### src/rtl/mips_pkg.sv
// Shared execute-stage definitions: ALU control codes, MDU op encoding, sequencer states.
package mips_pkg;

   localparam logic [2:0] ALU_AND    = 3'b000;
   localparam logic [2:0] ALU_OR     = 3'b001;
   localparam logic [2:0] ALU_ADD    = 3'b010;
   localparam logic [2:0] ALU_SUB    = 3'b110;
   localparam logic [2:0] ALU_SET_LT = 3'b111;

   localparam logic MDU_MULTU = 1'b0;
   localparam logic MDU_DIVU  = 1'b1;

   typedef enum logic [1:0] {
      StIdle,
      StRun,
      StDone
   } state_e;

endpackage

### src/rtl/alu.sv
// 32-bit execute-stage ALU: AND, OR, ADD, SUB and signed set-less-than.
module alu
   import mips_pkg::*;
(
   input  logic [2:0]  ctl_i,
   input  logic [31:0] data_1_i,
   input  logic [31:0] data_2_i,
   output logic [31:0] res_o
);

   // Select the operation result from the control code.
   always_comb begin
      res_o = '0;
      case (ctl_i)
         ALU_AND:    res_o = data_1_i & data_2_i;
         ALU_OR:     res_o = data_1_i | data_2_i;
         ALU_ADD:    res_o = data_1_i + data_2_i;
         ALU_SUB:    res_o = data_1_i - data_2_i;
         ALU_SET_LT: res_o = {31'b0, ($signed(data_1_i) < $signed(data_2_i))};
         default:    res_o = '0;
      endcase
   end

endmodule

### src/rtl/mdu_seq.sv
// Multi-cycle unsigned MULTU/DIVU sequencer driving one shared ALU for 32 iterations.
module mdu_seq
   import mips_pkg::*;
(
   input  logic        clk,
   input  logic        rst_n,
   input  logic        start,
   input  logic        op,
   input  logic [31:0] src_a,
   input  logic [31:0] src_b,
   output logic        busy,
   output logic        done,
   output logic [31:0] hi,
   output logic [31:0] lo
);

   state_e      state_q, state_d;
   logic [4:0]  cnt_q, cnt_d;
   logic        op_q, op_d;
   logic [31:0] operand_q, operand_d;
   logic [31:0] whi_q, whi_d;
   logic [31:0] wlo_q, wlo_d;
   logic [31:0] hi_q, hi_d;
   logic [31:0] lo_q, lo_d;

   logic [2:0]  alu_ctl;
   logic [31:0] alu_d1, alu_d2, alu_res;
   logic [31:0] sh;
   logic        ge;
   logic        carry;
   logic [31:0] iter_hi, iter_lo;

   alu u_alu (
      .ctl_i    (alu_ctl),
      .data_1_i (alu_d1),
      .data_2_i (alu_d2),
      .res_o    (alu_res)
   );

   // Drive ALU operands: add-if-bit-set for multiply, trial subtract for divide.
   always_comb begin
      sh = {whi_q[30:0], wlo_q[31]};
      if (op_q == MDU_DIVU) begin
         alu_ctl = ALU_SUB;
         alu_d1  = sh;
         alu_d2  = operand_q;
      end else begin
         alu_ctl = ALU_ADD;
         alu_d1  = whi_q;
         alu_d2  = wlo_q[0] ? operand_q : 32'd0;
      end
   end

   // Form one iteration's next working values from the ALU result.
   always_comb begin
      // Addend is below 2^32, so a wrapped sum is always smaller than the old high word.
      carry = (alu_res < whi_q);
      // A set msb means the shifted remainder exceeds 32 bits and must exceed the divisor.
      ge    = whi_q[31] | (sh >= operand_q);
      if (op_q == MDU_DIVU) begin
         iter_hi = ge ? alu_res : sh;
         iter_lo = {wlo_q[30:0], ge};
      end else begin
         iter_hi = {carry, alu_res[31:1]};
         iter_lo = {alu_res[0], wlo_q[31:1]};
      end
   end

   // Next-state logic: accept in idle, iterate 32 times, publish result on the last one.
   always_comb begin
      state_d   = state_q;
      cnt_d     = cnt_q;
      op_d      = op_q;
      operand_d = operand_q;
      whi_d     = whi_q;
      wlo_d     = wlo_q;
      hi_d      = hi_q;
      lo_d      = lo_q;
      unique case (state_q)
         StIdle: begin
            if (start) begin
               state_d   = StRun;
               cnt_d     = 5'd0;
               op_d      = op;
               operand_d = src_b;
               whi_d     = 32'd0;
               wlo_d     = src_a;
            end
         end
         StRun: begin
            whi_d = iter_hi;
            wlo_d = iter_lo;
            cnt_d = cnt_q + 5'd1;
            if (cnt_q == 5'd31) begin
               state_d = StDone;
               hi_d    = iter_hi;
               lo_d    = iter_lo;
            end
         end
         StDone: begin
            state_d = StIdle;
         end
         default: begin
            state_d = StIdle;
         end
      endcase
   end

   // State and datapath registers with synchronous active-low reset.
   always_ff @(posedge clk) begin
      if (!rst_n) begin
         state_q   <= StIdle;
         cnt_q     <= 5'd0;
         op_q      <= MDU_MULTU;
         operand_q <= 32'd0;
         whi_q     <= 32'd0;
         wlo_q     <= 32'd0;
         hi_q      <= 32'd0;
         lo_q      <= 32'd0;
      end else begin
         state_q   <= state_d;
         cnt_q     <= cnt_d;
         op_q      <= op_d;
         operand_q <= operand_d;
         whi_q     <= whi_d;
         wlo_q     <= wlo_d;
         hi_q      <= hi_d;
         lo_q      <= lo_d;
      end
   end

   assign busy = (state_q != StIdle);
   assign done = (state_q == StDone);
   assign hi   = hi_q;
   assign lo   = lo_q;

endmodule
### config.mk
export PLATFORM = ihp-sg13g2
export DESIGN_NAME = mdu_seq
export DESIGN_NICKNAME = d
export VERILOG_FILES = /design/src/rtl/mips_pkg.sv /design/src/rtl/alu.sv /design/src/rtl/mdu_seq.sv
export SDC_FILE = /design/constraint.sdc
export NUM_CORES = 1
export LEC_CHECK = 0
export BUFFER_PORTS_ARGS = -buffer_cell sg13g2_buf_2
export CAP_MARGIN = 20
export CELL_PAD_IN_SITES_DETAIL_PLACEMENT = 0
export CELL_PAD_IN_SITES_GLOBAL_PLACEMENT = 1
export CORE_MARGIN = 20
export CORE_UTILIZATION = 43
export CTS_BUF_LIST = sg13g2_buf_4
export DETAILED_ROUTE_END_ITERATION = 10
export GPL_TIMING_DRIVEN = 1
export PLACE_DENSITY_LB_ADDON = 0.1
export SLEW_MARGIN = 20
export SYNTH_ARGS = -nofsm -noshare
export SYNTH_HDL_FRONTEND = slang
export SYNTH_SLANG_ARGS = --single-unit
### constraint.sdc
create_clock -name clk -period 3.16 [get_ports clk]
set_input_delay 0.158 -clock clk [delete_from_list [all_inputs] [get_ports clk]]
set_output_delay 0.158 -clock clk [all_outputs]
set_load 0.1 [all_outputs]
==> results of run 1 <==
state kept, by name, summed over array words and instances, names as in the netlist:
signal and count:
hi 32, state_q 2, whi_q 32, operand_q 32, wlo_q 32, op_q 1
lo 32, cnt_q 5
cells by family after synthesis:
| group | Yosys count |
|---|---|
| xor gates and xnor gates | 77 |
| AOI/OAI and AO/OA | 533 |
| DFF | 168 |
| buffers and inverters | 368 |
| and+or+nand+nor | 881 |
| muxes | 64 |
| other | 1 |
per-stage QoR:
stage               area, sq um  total power, W  setup TNS (ps)  hold WS [ps]
floorplan                 27600         0.00555           -60.6           294
global placement          30800         0.00684           -1420           287
detailed placement        30800         0.00688           -3010           291
CTS                       32900         0.00820            -974          1.22
global route              33400         0.00896           -9930          30.7
finish                    33400         0.00842           -1790          79.0
worst max-delay path: cells and delay by family (launching register included):
kind / cells / cell delay (ps)
flip-flops: 1 / 200
buffers and inverters: 7 / 750
AND/OR/NAND/NOR: 3 / 290
XOR/XNOR: 1 / 140
AO/OA/AOI/OAI: 16 / 1970
how the worst min path moves through the flow:
stage | from | end | cells past startpoint
floorplan | wlo_q[10] | wlo_q[10] | 2
global route | src_a[31] | wlo_q[31] | 5
detailed placement | hi[5] | hi[5] | 2
CTS | src_b[31] | operand_q[31] | 3
finish | src_a[31] | wlo_q[31] | 5
global placement | hi[22] | hi[22] | 2
routing by layer:
metal	global-route usage	part of all wire	vias to the layer above
Metal5	0	0.00019	-
Metal4	0.00412	0.036	3
Metal3	0.180	0.45	386
Metal2	0.260	0.51	7455
Metal1	-	-	8536
layout by cell type (no fill, tap or decap), types with 3 or more instances in the layout:
master	count
tiehi	168
nand2_2	7
nor2_1	282
buf_4	60
nor2_2	9
and2_1	103
xnor2_1	53
or2_1	23
inv_1	113
dfrbpq_1	166
a22oi_1	69
nor2b_1	28
mux2_1	63
nor3_2	6
a21oi_2	24
nand2_1	198
nor4_2	10
nand3b_1	14
nor3_1	33
nand4_1	23
and3_1	9
nand3_1	54
or4_1	8
buf_2	188
a21o_1	30
a21oi_1	192
nor2b_2	3
nor4_1	8
buf_1	495
nand2b_1	34
dlygate4sd3_1	65
buf_8	20
and4_1	15
or3_1	12
o21ai_1	138
xor2_1	24
a221oi_1	79
layout make-up:
type	instances	share of cell area
inverters	107	0.0176
flip-flops and latches	168	0.247
tie cells	168	0.0365
clock buffers	49	0.0213
repair buffers	779	0.209
clock inverters	8	0.00130
multi-input cells	1555	0.467
power by group through the flow:
stage / Combinational [W] / Sequential, W / Clock (W)
final: 0.00410 / 0.00315 / 0.00117
after global routing: 0.00451 / 0.00316 / 0.00130
after CTS: 0.00386 / 0.00315 / 0.00120
after detailed placement: 0.00369 / 0.00319 / 0
after global placement: 0.00366 / 0.00318 / 0
after floorplan: 0.00245 / 0.00309 / 0
repair_timing:
item | CTS | global route
pin swaps | 29 | 43
setup buffers | 29 | 25
gates resized for setup | 30 | 50
endpoints found under the setup margin | 21 | 66
hold endpoints to repair | 64 | 2
hold buffers | 63 | 2
gates cloned | 0 | 0
==> flow_summary.json, run 1 <==
{
  "outcome": "complete, but fails checks",
  "failed_checks": "fanout limit, setup timing",
  "max_cap_violations": 0,
  "path_clk_slew_ps": 50,
  "synth_comb_area_leader": "simple AND/OR/NAND/NOR gates",
  "overflow": 0,
  "crit_type": "flip-flop to flip-flop",
  "finalSetupViolations": 12,
  "root_buffer": "buf_4",
  "fmax_ghz": 0.287,
  "synth.top_cell.area_share": 0.312,
  "hold_viol_final": 0,
  "r2r_end": "hi[31]",
  "final_cell_count_no_fill": 2834,
  "drive_gt1_frac": 0.118,
  "startpoint_type": "flip-flop",
  "drt-total-wl_um": 69400,
  "cts.sinks": 168,
  "skew_ps": 19.0,
  "rr_startpoint": "operand_q[1]",
  "yosys_warnings": 1,
  "first_global_vias": 16700,
  "cp-endpoint": "hi[31]",
  "netlist_area_sq_mm": 0.0264,
  "switching_power_w": 0.00294,
  "synth_area_leaders": "dfrbpq_1, nor2_1, a21oi_1",
  "synth_xor_area_frac": 0.0423,
  "drtIter0Drc": 945,
  "cp-end-kind": "flip-flop",
  "yosysSeqAreaShare": 0.312,
  "grt_pass1_wl_um": 107000,
  "cp-startpoint": "operand_q[1]",
  "p_comb_frac": 0.487,
  "seqPwrFrac": 0.374,
  "fp.dieH_um": 288,
  "clockBufferDepth": 3,
  "synth.largest_area_cell": "dfrbpq_1",
  "register_area_sq_mm": 0.00823,
  "synth_compound_area_frac": 0.208,
  "crit_fanout": 8,
  "ys_top_cells_by_count": "nor2_1, a21oi_1, nand2_1",
  "drc": 0,
  "taps": 0,
  "drt-pass1-iter-count": 5,
  "dpl.cell_count": 2662,
  "yosys.area_share.simple": 0.285,
  "internal_power_w": 0.00548,
  "utilization": 0.557,
  "grt_max_degree": 17,
  "wl_metal3_um": 31300,
  "wl_per_cell_um": 24.5,
  "arrival_ps": 3770,
  "cts_tree": "done",
  "place_congestion": 0.527,
  "place_ws_ps": -336,
  "peakVddDrop_mv": 6.40,
  "multi_input_area_sq_mm": 0.0156,
  "htreeDepth": 5,
  "min_period_ps": 3480,
  "synth_most_common_cell": "nor2_1",
  "power_frac_clock": 0.139,
  "place_hpwl_um": 55700,
  "drv_fanout": 1,
  "reg2reg_depth": 27,
  "viasPerCell": 5.78,
  "die_area_sq_mm": 0.0829,
  "wl_metal4_um": 2480,
  "cpMostUsedCell": "a221oi_1",
  "die_w_um": 288,
  "areaGrowthSynthToFinish_pct": 26.3,
  "hold_class": "primary input to flip-flop",
  "wl_metal2_um": 35600,
  "ios": 134,
  "maxSlewHeadroom": 0.827,
  "n_fill_cell": 3617,
  "worst_slew_pin_slew_ps": 434,
  "antenna_found_initial": 0,
  "leakage_nw": 1790,
  "p_sw_frac": 0.349,
  "final_antenna_net_count": 0,
  "core_area_sq_mm": 0.0599,
  "slew_viol_final": 0,
  "yosys_register_bits": 168,
  "synth_cell_types": 40,
  "vias": 16400,
  "numCtsBuffers": 49,
  "synthMuxAreaShare": 0.0447,
  "max_stage_delay_ps": 200,
  "synth_cells": 2092,
  "power.density_mw_per_mm2": 252,
  "crit_path_top_delay_cell": "dfrbpq_2",
  "clock_latency_ps": 420,
  "nets": 2896,
  "synth_flop_cell": "dfrbpq_1",
  "rrSetupSlack_ps": -320,
  "initial_core_util": 0.441,
  "synth.avg_cell_area_sq_um": 12.6,
  "num_rows": 64,
  "finalCritPeriodShare": 1.10,
  "numPortBuffers": 133,
  "diodes": 0,
  "worst_slack_ps": -321,
  "track_usage": 0.109,
  "worstPathRequired_ps": 3450,
  "rsz0062_at_grt": "true"
}
Power figures use the tool's default switching activity.
==> run 2, diff against run 1 <==
--- a/config.mk
+++ b/config.mk
@@ -7,15 +7,14 @@
 export LEC_CHECK = 0
 export BUFFER_PORTS_ARGS = -buffer_cell sg13g2_buf_2
 export CAP_MARGIN = 20
-export CELL_PAD_IN_SITES_DETAIL_PLACEMENT = 0
-export CELL_PAD_IN_SITES_GLOBAL_PLACEMENT = 1
 export CORE_MARGIN = 20
-export CORE_UTILIZATION = 43
+export CORE_UTILIZATION = 57
 export CTS_BUF_LIST = sg13g2_buf_4
 export DETAILED_ROUTE_END_ITERATION = 10
 export GPL_TIMING_DRIVEN = 1
-export PLACE_DENSITY_LB_ADDON = 0.1
+export PLACE_DENSITY = 0.8
 export SLEW_MARGIN = 20
 export SYNTH_ARGS = -nofsm -noshare
 export SYNTH_HDL_FRONTEND = slang
+export SYNTH_HIERARCHICAL = 1
 export SYNTH_SLANG_ARGS = --single-unit
==> run 2 against run 1 <==
Net effect: the run still ends with fanout limit, setup timing unresolved; final cell count is 8.5% higher; synthesized area is 7.5% higher; critical path depth is 6 higher; register-to-register slack worse by 690 ps; die area is 16% lower; combinational power is 72% lower; clock power hardly changed; worst setup slack worse by 690 ps; non-clock buffer count is 60 higher; clock skew is 7.1 ps higher.
==> flow_summary.json, run 2 <==
{
  "first_global_vias": 18000,
  "synth_cells": 2231,
  "cts.sinks": 168,
  "power.density_mw_per_mm2": 150,
  "cp-startpoint": "op_q",
  "place_ws_ps": -912,
  "htreeDepth": 5,
  "utilization": 0.728,
  "yosys_warnings": 4,
  "vias": 19800,
  "leakage_nw": 1050,
  "hold_path_depth": 3,
  "wl_metal3_um": 32600,
  "grt_max_degree": 38,
  "numPortBuffers": 133,
  "taps": 0,
  "min-delay-start": "src_b[0]",
  "outcome": "complete, but fails checks",
  "maxSlewHeadroom": 0.767,
  "die_w_um": 263,
  "drt-total-wl_um": 79600,
  "yosys_register_bits": 168,
  "drtIter0Drc": 2063,
  "final_antenna_net_count": 0,
  "layout_commonest_cell": "buf_1",
  "fp.dieH_um": 263,
  "grt_pass1_wl_um": 119000,
  "fmax_ghz": 0.240,
  "finalSetupViolations": 43,
  "synth.largest_area_cell": "dfrbpq_1",
  "netlist_area_sq_mm": 0.0284,
  "initial_core_util": 0.582,
  "wl_metal4_um": 9830,
  "rr_startpoint": "op_q",
  "antenna_found_initial": 0,
  "synth_most_common_cell": "nor2_1",
  "overflow": 0,
  "startpoint_type": "flip-flop",
  "holdPathEnd": "operand_q[0]",
  "drive_gt1_frac": 0.130,
  "ys_top_cells_by_count": "nor2_1, o21ai_1, a21oi_1",
  "place_hpwl_um": 60100,
  "drt-pass1-iter-count": 5,
  "rrSetupSlack_ps": -1010,
  "yosysSeqAreaShare": 0.290,
  "areaGrowthSynthToFinish_pct": 25.1,
  "finalCritPeriodShare": 1.32,
  "layout_common_cells": "buf_1, nor2_1, o21ai_1, buf_2, tiehi",
  "r2r_end": "whi_q[31]",
  "worst_slew_pin_slew_ps": 584,
  "slew_viol_final": 0,
  "path_clk_slew_ps": 50,
  "hold_class": "primary input to flip-flop",
  "viasPerCell": 6.44,
  "hold_viol_final": 0,
  "diodes": 0,
  "max_stage_delay_ps": 240,
  "root_buffer": "buf_4",
  "worstPathRequired_ps": 3440,
  "drv_fanout": 1,
  "nets": 3136,
  "synth_area_leaders": "dfrbpq_1, o21ai_1, nor2_1",
  "worst_slack_ps": -1010,
  "drc": 0,
  "num_rows": 58,
  "min_period_ps": 4170,
  "peakVddDrop_mv": 2.79,
  "skew_ps": 26.1,
  "ios": 134,
  "clock_latency_ps": 410,
  "synth_flop_cell": "dfrbpq_1",
  "top_layer": "Metal5",
  "max_cap_violations": 0,
  "die_area_sq_mm": 0.0693,
  "crit_fanout": 5,
  "place_congestion": 0.570,
  "reg2reg_depth": 33,
  "arrival_ps": 4450,
  "failed_checks": "fanout limit, setup timing",
  "timing.hold.ws_ps": 29.4,
  "wl_per_cell_um": 25.9,
  "power.total_w": 0.00534,
  "synth_cell_types": 42,
  "track_usage": 0.142,
  "cpMostUsedCell": "o21ai_1",
  "synth.top_cell.area_share": 0.290,
  "rsz0062_at_grt": "true",
  "cp-end-kind": "flip-flop",
  "wl_metal2_um": 36900,
  "cts_tree": "done",
  "numCtsBuffers": 49,
  "crit_type": "flip-flop to flip-flop",
  "synth.avg_cell_area_sq_um": 12.7,
  "crit_path_top_delay_cell": "a221oi_1",
  "core_area_sq_mm": 0.0488,
  "clockBufferDepth": 3
}
[run 2: cell count changes in the layout (fill, tap and decap cells not counted), sizes merged, moves of 38 or more]
| cell | delta |
|---|---|
| nand2 | -61 |
| o21ai | +95 |
| and2 | +50 |
| buf | +98 |
| dlygate4sd3 | -38 |
| nand2b | +45 |
| nor2b | +71 |
| a21oi | -40 |
[run 2: cell families after synthesis]
| group | share of synthesized area |
|---|---|
| AND/OR/NAND/NOR | 0.318 |
| AO/OA/AOI/OAI | 0.203 |
| buffers and inverters | 0.101 |
| flip-flops | 0.290 |
| XOR/XNOR | 0.0399 |
| multiplexers | 0.0474 |
| other | 0.000511 |
[run 2: area by class of cell]
| class | instances | area, sq um |
|---|---|---|
| fillers | 2286 | 13300 |
| multi-input cells | 1761 | 17700 |
| flip-flops and latches | 168 | 8230 |
| clock inverters | 8 | 43.5 |
| tie cells | 171 | 1240 |
| clock buffers | 49 | 711 |
| repair buffers | 839 | 7140 |
| inverters | 78 | 441 |
[run 2: what timing repair did]
item | CTS | global route
setup buffers | 97 | 65
pin swaps | 106 | 122
hold buffers | 1 | 26
endpoints found under the hold margin | 3 | 26
setup endpoints to repair | 34 | 49
gates resized for setup | 93 | 68
[run 2: critical path: cells and delay by family (launching register included)]
| kind | cells | cell delay, ps |
|---|---|---|
| AND/OR/NAND/NOR | 8 | 950 |
| XOR/XNOR | 1 | 150 |
| flip-flops | 1 | 210 |
| AO/OA/AOI/OAI | 13 | 1630 |
| multiplexers | 1 | 150 |
| buffers and inverters | 10 | 950 |
[run 2: report_power, final]
part	total, W	switching [W]	internal [W]
sequential	0.00299	0.0000422	0.00295
combinational	0.00116	0.000678	0.000485
clock	0.00118	0.000607	0.000576
total	0.00534	0.00133	0.00401
[run 2: routing by layer]
metal   vias up  global-route usage
Metal1     9299                   -
Metal2     8919               0.358
Metal4       47              0.0171
Metal3     1539               0.212
Metal5        -                   0
[run 2: worst max path at each step]
stage / depth (start not counted) / endpoint / slack [ps]
floorplan: 32 / whi_q[31] / -460
global placement: 32 / whi_q[31] / -640
detailed placement: 31 / whi_q[31] / -910
CTS: 29 / whi_q[31] / -760
global route: 35 / whi_q[31] / -1310
finish: 33 / whi_q[31] / -1010
[run 2: stage by stage]
| step | area (sq um) | setup TNS [ps] | instances |
|---|---|---|---|
| floorplan | 29800 | -1670 | 2400 |
| global placement | 32700 | -7190 | 2876 |
| detailed placement | 32700 | -11880 | 2876 |
| CTS | 34500 | -11610 | 3011 |
| global route | 35500 | -25520 | 3074 |
| finish | 35500 | -15140 | 3074 |
